===== src/rtl/uart_pkg.sv =====
// rtl/uart_pkg.sv - shared UART state encoding and default parameters
package uart_pkg;

  typedef enum logic [1:0] {
    IDLE  = 2'd0,
    START = 2'd1,
    DATA  = 2'd2,
    STOP  = 2'd3
  } uart_state_t;

  localparam int UART_CE_DEF    = 27;
  localparam int OVERSAMPLE_DEF = 16;
  localparam int DATA_BITS_DEF  = 8;

endpackage


===== src/rtl/uart_tick_gen.sv =====
// rtl/uart_tick_gen.sv - free-running oversample tick divider
module uart_tick_gen
  import uart_pkg::*;
#(
  parameter int UART_CE = UART_CE_DEF
) (
  input  logic clk,
  input  logic reset,
  output logic tick
);

  localparam int DW = $clog2(UART_CE + 1);

  logic [DW-1:0] div;

  // Count 0..UART_CE-1 and restart; the terminal count is the tick.
  always_ff @(posedge clk or negedge reset) begin
    if (!reset) begin
      div <= '0;
    end else if (div == DW'(UART_CE - 1)) begin
      div <= '0;
    end else begin
      div <= div + 1'b1;
    end
  end

  assign tick = (div == DW'(UART_CE - 1));

endmodule


===== src/rtl/uart_rx.sv =====
// rtl/uart_rx.sv - oversampled 8N1 UART receiver with valid/ready output
module uart_rx
  import uart_pkg::*;
#(
  parameter int UART_CE    = UART_CE_DEF,
  parameter int OVERSAMPLE = OVERSAMPLE_DEF,
  parameter int DATA_BITS  = DATA_BITS_DEF
) (
  input  logic                 clk,
  input  logic                 reset,
  input  logic                 rxd,
  output logic [DATA_BITS-1:0] rx_data,
  output logic                 rx_valid,
  input  logic                 rx_ready,
  output logic                 frame_err,
  output logic                 overrun,
  output logic                 busy
);

  localparam int TW = $clog2(OVERSAMPLE * (DATA_BITS + 2));
  localparam int BW = $clog2(DATA_BITS + 1);

  logic                 rxd_meta;
  logic                 rxd_s;
  logic                 tick;
  uart_state_t          state;
  logic [TW-1:0]        tcnt;
  logic [BW-1:0]        bcnt;
  logic [DATA_BITS-1:0] shift;
  logic                 stop_sample;
  logic                 commit;
  logic                 bad_stop;

  uart_tick_gen #(
    .UART_CE(UART_CE)
  ) u_tick (
    .clk  (clk),
    .reset(reset),
    .tick (tick)
  );

  // Two-flop synchroniser; idles high so reset never looks like a start bit.
  always_ff @(posedge clk or negedge reset) begin
    if (!reset) begin
      rxd_meta <= 1'b1;
      rxd_s    <= 1'b1;
    end else begin
      rxd_meta <= rxd;
      rxd_s    <= rxd_meta;
    end
  end

  // Stop bit is judged mid-bit; the FSM leaves for IDLE on that same edge.
  assign stop_sample = (state == STOP) && tick && (tcnt == TW'(OVERSAMPLE - 1));
  assign commit      = stop_sample && rxd_s;
  assign bad_stop    = stop_sample && !rxd_s;
  assign busy        = (state != IDLE);

  // Framing FSM: start detect, mid-bit data sampling, stop check.
  always_ff @(posedge clk or negedge reset) begin
    if (!reset) begin
      state <= IDLE;
      tcnt  <= '0;
      bcnt  <= '0;
      shift <= '0;
    end else begin
      case (state)
        IDLE: begin
          if (!rxd_s) begin
            state <= START;
            tcnt  <= '0;
          end
        end
        START: begin
          if (tick) begin
            if (tcnt == TW'(OVERSAMPLE / 2 - 1)) begin
              tcnt <= '0;
              bcnt <= '0;
              state <= rxd_s ? IDLE : DATA;
            end else begin
              tcnt <= tcnt + 1'b1;
            end
          end
        end
        DATA: begin
          if (tick) begin
            if (tcnt == TW'(OVERSAMPLE - 1)) begin
              tcnt  <= '0;
              shift <= {rxd_s, shift[DATA_BITS-1:1]};
              if (bcnt == BW'(DATA_BITS - 1)) begin
                state <= STOP;
              end else begin
                bcnt <= bcnt + 1'b1;
              end
            end else begin
              tcnt <= tcnt + 1'b1;
            end
          end
        end
        STOP: begin
          if (tick) begin
            if (tcnt == TW'(OVERSAMPLE - 1)) begin
              tcnt  <= '0;
              state <= IDLE;
            end else begin
              tcnt <= tcnt + 1'b1;
            end
          end
        end
        default: state <= IDLE;
      endcase
    end
  end

  // One-entry output buffer; a transfer in the commit cycle frees the slot.
  always_ff @(posedge clk or negedge reset) begin
    if (!reset) begin
      rx_data   <= '0;
      rx_valid  <= 1'b0;
      frame_err <= 1'b0;
      overrun   <= 1'b0;
    end else begin
      frame_err <= bad_stop;
      overrun   <= 1'b0;
      if (commit) begin
        if (!rx_valid || rx_ready) begin
          rx_data  <= shift;
          rx_valid <= 1'b1;
        end else begin
          overrun <= 1'b1;
        end
      end else if (rx_valid && rx_ready) begin
        rx_valid <= 1'b0;
      end
    end
  end

endmodule


===== config.mk =====
export PLATFORM = asap7
export DESIGN_NAME = uart_rx
export DESIGN_NICKNAME = d
export VERILOG_FILES = /design/src/rtl/uart_pkg.sv /design/src/rtl/uart_tick_gen.sv /design/src/rtl/uart_rx.sv
export SDC_FILE = /design/constraint.sdc
export NUM_CORES = 1
export LEC_CHECK = 0
export ABC_AREA = 1
export BUFFER_PORTS_ARGS = -buffer_cell BUFx2_ASAP7_75t_R
export CORE_MARGIN = 1
export CORE_UTILIZATION = 50
export CORNER = TC
export CTS_BUF_LIST = BUFx8_ASAP7_75t_R
export CTS_CLUSTER_DIAMETER = 15
export DETAILED_ROUTE_END_ITERATION = 12
export PLACE_DENSITY = 0.7
export SETUP_SLACK_MARGIN = 10.0
export SYNTH_ARGS = -nofsm -noshare
export SYNTH_HDL_FRONTEND = slang
export SYNTH_HIERARCHICAL = 1
export SYNTH_MINIMUM_KEEP_SIZE = 0
export SYNTH_SLANG_ARGS = --single-unit
export TNS_END_PERCENT = 50

===== constraint.sdc =====
# times in ps, capacitances in fF
create_clock -name clk -period 529 [get_ports clk]
set_input_delay 79.35 -clock clk [delete_from_list [all_inputs] [get_ports clk]]
set_output_delay 79.35 -clock clk [all_outputs]
set_load 2 [all_outputs]

=== Word level (Yosys, flattened, before mapping) ===
Index checks and enable logic that the tools add are counted.
W data, S select, Z words.

* Logic and storage cells: 79
* Output and inout bits: 12
* Input port bits: 4
* Bits in registers: 40

* Eq/ne operators: 18
* Reductions and logical operators: 19
* Mux-type cells: 28
* Add/sub/neg operators: 3

{| class="wikitable"
|+ Operator list
! kind !! count
|-
| $mux W8 || 5
|-
| $pmux W8 S3 || 1
|-
| $mux W4 || 5
|-
| $mux W2 || 9
|-
| $ne A2 B2 Y1 const B || 8
|-
| $add A8 B1 Y8 const B || 1
|-
| $eq A8 B3 Y1 const B || 1
|-
| $eq A8 B4 Y1 const B || 1
|-
| $pmux W2 S4 || 1
|-
| $pmux W4 S2 || 1
|-
| $reduce_and A8 Y1 || 1
|-
| $ne A2 B1 Y1 const B || 3
|-
| $reduce_and A3 Y1 || 2
|-
| $reduce_and A6 Y1 || 1
|-
| $reduce_bool A2 Y1 || 3
|-
| $add A5 B1 Y5 const B || 1
|-
| $eq A5 B5 Y1 const B || 1
|-
| $logic_and A1 B1 Y1 || 5
|-
| $mux W1 || 5
|-
| $mux W5 || 1
|-
| $add A4 B1 Y4 const B || 1
|-
| $eq A2 B2 Y1 const B || 2
|-
| $eq A4 B3 Y1 const B || 1
|-
| $reduce_and A2 Y1 || 2
|-
| 5 further kinds || 6
|}

=== Depth between registers and ports, before layout ===
Gate-level depths: netlist of the first run.

* Word-level depth: 6
* Depth in mapped cells: 12

=== Hierarchy ===
The synthesis of the first run kept the hierarchy.

{| class="wikitable"
|+ Modules (own cells, without submodules)
! module !! instances !! area an instance (um^2) !! cells an instance !! seq. area each (um^2)
|-
| uart_rx || 1 || 30.399 || 211 || 13.268
|-
| uart_tick_gen || 1 || 4.447 || 28 || 1.895
|}

=== Worst setup path after synthesis of the first run ===
Ideal clock, no wire load.

* Path kind: reg2reg
* From: register u_tick.div[1]
* To: register state[0]
* Clock period less this slack: 307.3 ps
* Data arrival time: 284.0 ps
* Cell stages (with the launch flop): 13
* Path buffers: 0
* Required time: 505.7 ps
* Setup slack: 221.7 ps
* Library setup time: 23.3 ps
* Cells stage by stage: DFFASRHQNx1 NOR2x2 NAND2x2 NOR2x2 INVx1 AOI21x1 NOR2x2 INVx3 NAND2x2 NOR2x2 INVx2 OAI21x1 NAND2x1

* Word-level cells in the longest chain between the ends: 3
* Elaborated cells between the ends (all ways): 5
* Classes of those cells: eq/ne (4); reduce/logical (1)

{| class="wikitable"
|+ RTL lines
! what !! RTL line !! RTL
|-
| start, declared || uart_tick_gen.sv:14 || <nowiki>logic [DW-1:0] div;</nowiki>
|-
| start signal, assigned || uart_tick_gen.sv:23 || <nowiki>div <= div + 1'b1;</nowiki>
|-
| $eq A5 B5 Y1 (*) || uart_tick_gen.sv:27 || <nowiki>assign tick = (div == DW'(UART_CE - 1));</nowiki>
|-
| named net tick || uart_rx.sv:25 || <nowiki>logic tick;</nowiki>
|-
| $ne A2 B2 Y1 (no line) || - ||
|-
| $reduce_and A8 Y1 (no line) (*) || - ||
|-
| end signal, assigned || uart_rx.sv:79 || <nowiki>state <= rxd_s ? IDLE : DATA;</nowiki>
|-
| end, declared || uart_rx.sv:26 || <nowiki>uart_state_t state;</nowiki>
|}

Mark *: on every way through the listed nets, which the timed path passes. The rest lies on a longest branch.
A chain may end at the register's enable or synchronous reset.

=== Worst setup path after layout of the first run ===
* From: register u_tick.div[0]
* To: register state[1]

The elaborated chain is that of the path after synthesis.

==> impl_metrics.tcl, run 1 <==
set metrics [dict create \
    cts_htree_levels 2 \
    cts_tree "built" \
    min_period_ps 328 \
    timing.rr.start "u_tick/div[0]$_DFF_PN0_" \
    yosysMostFrequentCell "DFFASRHQNx1" \
    power_density_mw_per_mm2 3060 \
    routedWlPerCell_um 1.37 \
    dp_hpwl_um 364 \
    fmax_mhz 3050 \
    cts.sinks 40 \
    skew_ps 2.27 \
    grt_max_degree 41 \
    area_growth_pct 14.0 \
    finalSetupTns_ps 0 \
    die_w_um 10.3 \
    finalNonFillerCells 354 \
    start_util_pct 51.7 \
    setup_viol 0 \
    grt_usage_pct 5.94 \
    netlist.top_cell.by_area "DFFASRHQNx1" \
    die_h_um 10.3 \
    insertion_delay_ps 48 \
    synth_xor_area_share_pct 1.84 \
    grt_pass1_vias 1890 \
    power_switching_share_pct 28.3 \
    synth_flop_cell "DFFASRHQNx1" \
    rsz0062_at_grt "no" \
    min_period_over_period_pct 62.0 \
    port_buffers 15 \
    startpoint "u_tick/div[0]$_DFF_PN0_" \
    grt_first_pass_wirelength_um 833 \
    worstHoldStart "rxd" \
    rows 30 \
    synth-seq-area-share_pct 43.5 \
    synth_area_per_cell_um2 0.146 \
    via_per_inst 5.71 \
    core_area_um2 67.4 \
    cts_buffer_depth 2 \
    p_seq_share_pct 43.9 \
    end_kind "register" \
    synthAdderAreaFrac_pct 0 \
    fin_ws_ps 201 \
    ctsHoldBuffers 0 \
    clk_pin_slew_worst_paths_ps 16 \
    synth_comb_area_leader "simple AND/OR/NAND/NOR gates" \
    cts_resized 0 \
    ant_nets 0 \
    critPathLaunchType "register" \
    min_path_cells 1 \
    post-place-ws_ps 202 \
    whs_ps 31.6 \
    first_pass_iters 3 \
    postCtsSetupRepairBufs 0 \
    worstRegToRegCells 11 \
    crit_required_ps 558 \
    die_area_um2 107 \
    io_pins 16 \
    slew_headroom_pct 44.3 \
    final_max_slew_viol_count 0 \
    worst_ep_arrival_time_ps 357 \
    drive_gt1_share_pct 21.4 \
    p_leak_nw 28.7 \
    vias 2021 \
    worstHoldPathType "input port to register" \
    hold_violations 0 \
    drc_errors 0 \
    synthCells 239 \
    numCtsBuffers 5 \
    cts_root_buffer "BUFx8" \
    synthTopCellsByCount "DFFASRHQNx1, INVx1, NAND2x1, NOR2x1, OAI21x1" \
    synth_seq_cells 40 \
    outcome "finished, final reports clean" \
    maxCapViolations 0 \
    final_nets 298 \
    synth.area.top_cells "DFFASRHQNx1, NAND2x1, OAI21x1" \
    place_congestion 0.529 \
    worst_pin_slew_ps 178 \
    yosysTopAreaCellShare_pct 43.5 \
    ys_types 25 \
    synth_compound_area_share_pct 12.9 \
    switchingPower_mw 0.0344 \
    nFillCells 370 \
    pwr-share-clk_pct 52.3 \
    synth_warnings 33 \
    synth-simple-area-share_pct 33.4 \
    grt_overflow 0 \
    critPathKind "register to register" \
    synthArstFlopShare_pct 100 \
    drt_iter0_markers 64 \
    power.internal_mw 0.0871 \
    routed_wl_um 484 \
    combPwrFrac_pct 3.7 \
    synth_area_um2 34.8 \
    placed_cells 347 \
    worstPathMaxFanout 7 \
    diodes 0 \
    ir_worst_vdd_mv 1.05 \
]
final timing paths:
check	endpoint	slack, ps
max	state[1]$_DFFE_PN0P_	201
min	rxd_meta$_DFF_PN1_	32
max reg2reg	state[1]$_DFFE_PN0P_	201
min reg2reg	rxd_s$_DFF_PN1_	47
max in group asynchronous	rxd_meta$_DFF_PN1_	391
min in group asynchronous	tcnt[7]$_DFFE_PN0P_	60
power groups by stage:
stage | combinational [mW] | clock [mW] | sequential (mW)
2_1_floorplan | 0.00236 | 0 | 0.0547
6_report | 0.00454 | 0.0636 | 0.0534
3_3_place_gp | 0.00451 | 0 | 0.0547
3_5_place_dp | 0.00452 | 0 | 0.0547
5_1_grt | 0.00495 | 0.0681 | 0.0533
4_1_cts | 0.00453 | 0.0650 | 0.0534
kinds of logic after synthesis:
logic type / count (synthesis)
flip-flops: 40
AND/OR/NAND/NOR: 101
AO/OA/AOI/OAI: 42
XOR/XNOR: 4
buffers and inverters: 50
other: 2
layout by cell type (no fill, tap or decap):
| master | count |
|---|---|
| AND2x2 | 4 |
| AND3x1 | 8 |
| AO21x1 | 12 |
| AO22x1 | 1 |
| AOI21x1 | 4 |
| BUFx2 | 15 |
| BUFx8 | 5 |
| DFFASRHQNx1 | 40 |
| INVx1 | 38 |
| INVx2 | 5 |
| INVx3 | 2 |
| INVx4 | 1 |
| INVx5 | 1 |
| NAND2x1 | 28 |
| NAND2x2 | 7 |
| NAND3x1 | 14 |
| NAND3x2 | 2 |
| NOR2x1 | 24 |
| NOR2x2 | 12 |
| NOR3x1 | 1 |
| NOR3x2 | 1 |
| OA21x2 | 4 |
| OAI21x1 | 21 |
| TIEHIx1 | 40 |
| XNOR2x2 | 2 |
| XOR2x2 | 2 |
stage by stage:
stage | power [mW] | utilization (%) | area [um^2]
finish | 0.122 | 59.0 | 39.7
global route | 0.126 | 59.0 | 39.7
CTS | 0.123 | 59.0 | 39.7
detailed placement | 0.0593 | 57.4 | 38.7
global placement | 0.0592 | 57.4 | 38.7
floorplan | 0.0570 | - | 36.5
final cells by class:
cell class	instances	area (um^2)	area share [%]
Multi-Input combinational cell	147	16.8	42.3
Sequential cell	40	15.2	38.2
Inverter	45	2.14	5.40
Tap cell	60	1.75	4.41
Tie cell	40	1.75	4.41
Timing Repair Buffer	15	1.09	2.75
Clock buffer	5	0.875	2.20
Clock inverter	2	0.146	0.367
registers in the layout, summed over array words and instances, names as in the netlist:
name / count
bcnt: 4
u_tick/div: 5
overrun: 1
state: 2
frame_err: 1
rxd_s: 1
tcnt: 8
rx_valid: 1
rx_data: 8
rxd_meta: 1
shift: 8
critical path, stage by stage, from the launching register on:
cell and delay (ps):
DFFASRHQNx1 92, NAND2x2 30, NOR2x2 25, INVx1 26, AOI21x1 21, NOR2x2 20
INVx3 17, NAND2x2 18, NOR2x2 17, INVx2 13, OAI21x1 11, NAND2x1 17
routing by layer:
metal	GRT usage, %	vias up	routed length (um)
M1	-	799	-
M2	13.3	1140	201
M3	11.9	70	242
M4	1.93	12	28
M5	1.93	0	11
M6	0	0	0
M7	0	-	0
Power figures use the tool's default switching activity.
==> run 2: changes to the inputs <==
ABC_AREA = 0   (was 1)
PLACE_DENSITY = 0.73   (was 0.7)
clock period = 290 ps   (was 529 ps; I/O delays follow)
==> impl_metrics.tcl, run 2 <==
set metrics [dict create \
    p_leak_nw 30.6 \
    start_util_pct 51.7 \
    drt-m2-wl_um 194 \
    slew_headroom_pct 60.7 \
    worstHoldPathType "input port to register" \
    grt_overflow 0 \
    power_density_mw_per_mm2 6380 \
    synthArstFlopShare_pct 100 \
    maxCapViolations 0 \
    fmax_mhz 3580 \
    skew_ps 2.86 \
    clk_pin_slew_worst_paths_ps 17 \
    final_max_slew_viol_count 0 \
    cts.sinks 40 \
    finalSetupTns_ps 0 \
    outcome "finished, final reports clean" \
    min_period_over_period_pct 96.2 \
    synth_area_um2 30.0 \
    yosysMostFrequentCell "DFFASRHQNx1" \
    reg_top3 "rx_data (8), shift (8), tcnt (8)" \
    dp_hpwl_um 356 \
    final_cell_mix "DFFASRHQNx1, TIEHIx1, INVx1, BUFx3, BUFx2" \
    synth_area_per_cell_um2 0.150 \
    routed-wl-m4_um 31 \
    via_per_inst 6.07 \
    grt_usage_pct 6.54 \
    cts_root_buffer "BUFx8" \
    grt_first_pass_wirelength_um 812 \
    routed_wl_um 485 \
    cts_tree "built" \
    first_pass_iters 2 \
    insertion_delay_ps 48 \
    core_area_um2 58.0 \
    hold_violations 0 \
    whs_ps 12.5 \
    synth-seq-area-share_pct 50.6 \
    min_period_ps 279 \
    rsz0062_at_grt "yes" \
    worst_pin_slew_ps 126 \
    die_w_um 9.74 \
    worst_ep_arrival_time_ps 309 \
    synth_flop_cell "DFFASRHQNx1" \
    die_h_um 9.74 \
    wl_m3_um 246 \
    synth_seq_cells 40 \
    die_area_um2 94.9 \
    synth_warnings 33 \
    ant_nets 0 \
    drive_gt1_share_pct 34.8 \
    grt_pass1_vias 1854 \
    setup_viol 0 \
    crit_required_ps 320 \
    nFillCells 332 \
    cts_htree_levels 2 \
    placedInstanceArea_um2 35.6 \
    ir_worst_vdd_mv 1.90 \
    rows 28 \
    numCtsBuffers 5 \
    ys_types 36 \
    netlist.top_cell.by_area "DFFASRHQNx1" \
    synth.area.top_cells "DFFASRHQNx1, OA21x2, AND3x1" \
    synthTopCellsByCount "DFFASRHQNx1, INVx1, AND3x1, NAND2x1, OA21x2" \
    critPathLaunchType "register" \
    ff2ff_setup_slack_ps 11 \
    diodes 0 \
    yosysTopAreaCellShare_pct 50.6 \
    final_nets 283 \
    place_congestion 0.545 \
    final_util_pct 64.3 \
    end_kind "register" \
    drc_errors 0 \
    worstPathMaxFanout 6 \
    cts_buffer_depth 2 \
    vias 2033 \
    critPathKind "register to register" \
    port_buffers 15 \
    grt_max_degree 28 \
    io_pins 16 \
    area_growth_pct 24.3 \
    synthCells 200 \
    routedWlPerCell_um 1.45 \
    drt_iter0_markers 63 \
    fin_area_um2 37.3 \
]
-- run 2: changes by cell type in the layout (fill, tap and decap cells not counted), moves of 6 or more --
cell	change
OA21x2	+9
BUFx3	+21
NAND2x1	-13
NOR2x1	-22
AND3x1	+7
NOR2x2	-10
OAI21x1	-18
INVx1	-9
NAND3x1	-14
OR4x1	+6
OR3x1	+6
-- run 2: stage by stage --
step                power [mW]  worst slack [ps]  instances
floorplan                0.118             -9.19        238
global placement         0.124              3.14        324
detailed placement       0.124            -0.871        324
CTS                      0.239              5.40        333
global route             0.245              4.71        335
finish                   0.238              10.9        335
-- run 2: worst paths after layout --
path	cells after the start	from	end
worst max-delay path	7	u_tick/div[2]$_DFF_PN0_	tcnt[7]$_DFFE_PN0P_
worst min-delay path	2	rxd	rxd_meta$_DFF_PN1_
worst max register to register	7	u_tick/div[2]$_DFF_PN0_	tcnt[7]$_DFFE_PN0P_
max in group asynchronous	2	reset	tcnt[3]$_DFFE_PN0P_
worst min register to register	1	rxd_meta$_DFF_PN1_	rxd_s$_DFF_PN1_
min in group asynchronous	1	reset	tcnt[7]$_DFFE_PN0P_
-- run 2: critical path: stages (launching register included) --
cell	delay, ps
DFFASRHQNx1	64
INVx2	11
OR3x1	38
NOR2x2	21
AOI21x1	21
OR5x1	51
XOR2x2	36
AND2x2	19
-- run 2: logic make-up after synthesis --
family | count (synthesis) | synth area share [%]
other cells | 2 | 0.292
xor+xnor | 3 | 1.61
simple gates | 75 | 25.1
compound gates | 42 | 15.3
flops | 40 | 50.6
buf+inv | 38 | 7.10
-- run 2: where the power goes --
part	internal [mW]	switching [mW]	leakage (nW)	total, mW
logic	0.00444	0.0103	22.9	0.0148
clock network	0.0615	0.0541	1.35	0.116
registers	0.107	0.000665	6.35	0.107
total	0.173	0.0651	30.6	0.238
-- run 2: layout make-up --
type	count	area (um^2)	share of cell area (%)
tap	56	1.63	4.38
inverter	32	1.44	3.87
tie	40	1.75	4.69
timing repair buffer	39	3.30	8.84
multi-input combinational	121	13.0	34.8
clock inverter	2	0.146	0.391
sequential	40	15.2	40.7
clock buffer	5	0.875	2.35
-- run 2: what timing repair did --
action,CTS,global route
endpoints found under the hold margin,1,0
hold buffers,1,0
resized for setup,3,0
gates cloned,1,0
setup endpoints to repair,12,8
setup buffers,0,2
pin swaps,2,6
-- run 2: metal layers --
metal  part of all wire [%]  up-vias  track usage [%]
M5                      2.7        0             2.33
M7                        0        -                0
M6                        0        0                0
M1                        -      786                -
M4                      6.4       14             1.90
M2                       40     1145             15.0
M3                       51       88             12.8
==> run 3: changes to the inputs <==
ABC_AREA = 1   (was 0)
GPL_ROUTABILITY_DRIVEN = 0   (was not set)
PLACE_DENSITY = 0.72   (was 0.73)
==> impl_metrics.tcl, run 3 (synthesized netlist as in run 1, its figures left out) <==
set metrics [dict create \
    outcome "finished, final reports clean" \
    cp.buffers_inverters 3 \
    min_period_over_period_pct 94.9 \
    slew_headroom_pct 44.5 \
    worstPathMaxFanout 7 \
    cts_htree_levels 2 \
    drt_iter0_markers 19 \
    worst_ep_arrival_time_ps 307 \
    start_util_pct 51.7 \
    cts.sinks 40 \
    power.total_mw 0.223 \
    fmax_mhz 3630 \
    finalSetupTns_ps 0 \
    regArea_um2 15.2 \
    cpMostUsedCell "NOR2x2" \
    clk_pin_slew_worst_paths_ps 17 \
    maxCapViolations 0 \
    skew_ps 2.86 \
    max_stage_delay_ps 69 \
    power_density_mw_per_mm2 5370 \
    final_nets 317 \
    routed_wl_um 486 \
    diodes 0 \
    routedWlPerCell_um 1.30 \
    min_period_ps 275 \
    critPathSlowestCell "DFFASRHQNx1" \
    critPathLaunchType "register" \
    io_pins 16 \
    via_per_inst 5.47 \
    crit_required_ps 321 \
    p_leak_nw 32.7 \
    fin_area_um2 41.5 \
    grt_overflow 0 \
    core_area_um2 67.4 \
    grt_usage_pct 6.16 \
    grt_pass1_vias 1967 \
    die_area_um2 107 \
    setup_viol 0 \
    port_buffers 15 \
    final_cell_mix "DFFASRHQNx1, TIEHIx1, INVx1, NAND2x1, NOR2x1" \
    end_kind "register" \
    multi_input_area_um2 16.8 \
    critPathKind "register to register" \
    ant_nets 0 \
    cts_tree "built" \
    rsz0062_at_grt "yes" \
    nFillCells 357 \
    drive_gt1_share_pct 26.5 \
    crit_chain "NOR2x2 -> NAND2x2 -> NOR2x2 -> INVx2 -> AOI21x1 -> NOR2x2 -> INVx4 -> NAND2x2 -> NOR2x2 -> INVx2 -> OAI21x1 -> NAND2x1" \
    first_pass_iters 2 \
    cts_root_buffer "BUFx8" \
    grt_first_pass_wirelength_um 868 \
    fin_ws_ps 14.7 \
    die_h_um 10.3 \
    grt_max_degree 41 \
    insertion_delay_ps 49 \
    reg_top3 "rx_data (8), shift (8), tcnt (8)" \
    area_growth_pct 19.0 \
    dp_hpwl_um 374 \
    placedInstanceArea_um2 40.0 \
    worstHoldPathType "input port to register" \
    cts_buffer_depth 2 \
    drc_errors 0 \
    worst_pin_slew_ps 178 \
    final_max_slew_viol_count 0 \
    numCtsBuffers 5 \
    hold_violations 0 \
    die_w_um 10.3 \
    post-place-ws_ps 6.29 \
    vias 2039 \
    rows 30 \
    path_delay_family "simple AND/OR/NAND/NOR gates" \
    ir_worst_vdd_mv 1.81 \
]
==> run 3: cell count changes in the layout (fill, tap and decap cells not counted), sizes merged, moves of 6 or more <==
cell   previous run  this run
NOR2              4        36
NAND2            17        35
OAI21             3        21
NAND3             1        16
INV              34        47
OA21             13         4
AND3             16         8
OR3               7         0
OR4               7         0
AND4              6         0
==> run 3: metrics by stage <==
stage	hold slack, ps	instances	utilization (%)
2_1_floorplan	16.8	277	-
3_3_place_gp	46.9	361	59.4
6_report	11.7	373	61.5
4_1_cts	12.7	369	61.0
5_1_grt	11.3	373	61.5
3_5_place_dp	48.2	361	59.4
==> run 3: cell type report <==
type,count,area share (%)
clock inverter,2,0.352
tap,60,4.22
sequential,40,36.6
tie,40,4.22
clock buffer,5,2.11
multi-input combinational,147,40.5
timing repair buffer,34,6.75
inverter,45,5.24
==> run 3: metal layers <==
layer  part of all wire [%]  wire [um]  vias up  GRT usage, %
M2                       41        198     1120          14.1
M3                       51        246       67          12.1
M7                        0          0        -             0
M4                      5.8         28       15          1.75
M5                      2.7         13        0          2.24
M6                        0          0        0             0
M1                        -          -      837             -
==> run 3: worst paths after layout <==
| kind | from | end | slack (ps) | depth (start not counted) |
|---|---|---|---|---|
| setup / recovery | u_tick/div[3]$_DFF_PN0_ | state[0]$_DFFE_PN0P_ | 15 | 12 |
| hold / removal | rxd | rxd_meta$_DFF_PN1_ | 12 | 2 |
| setup reg to reg | u_tick/div[3]$_DFF_PN0_ | state[0]$_DFFE_PN0P_ | 15 | 12 |
| hold reg to reg | rxd_meta$_DFF_PN1_ | rxd_s$_DFF_PN1_ | 48 | 1 |
| max in group asynchronous | reset | rxd_s$_DFF_PN1_ | 188 | 1 |
| min in group asynchronous | reset | tcnt[5]$_DFFE_PN0P_ | 24 | 1 |
==> run 3: what timing repair did <==
item / CTS / global route
setup buffers: 0 / 4
endpoints found under the hold margin: 1 / 0
pin swaps: 2 / 3
hold buffers: 1 / 0
setup endpoints to repair: 2 / 10
gates resized for setup: 0 / 0
==> run 3: report_power, final <==
group / switching (mW) / internal, mW / total (mW)
registers: 0.000178 / 0.0968 / 0.0970
logic: 0.00798 / 0.00115 / 0.00915
clock network: 0.0552 / 0.0613 / 0.117
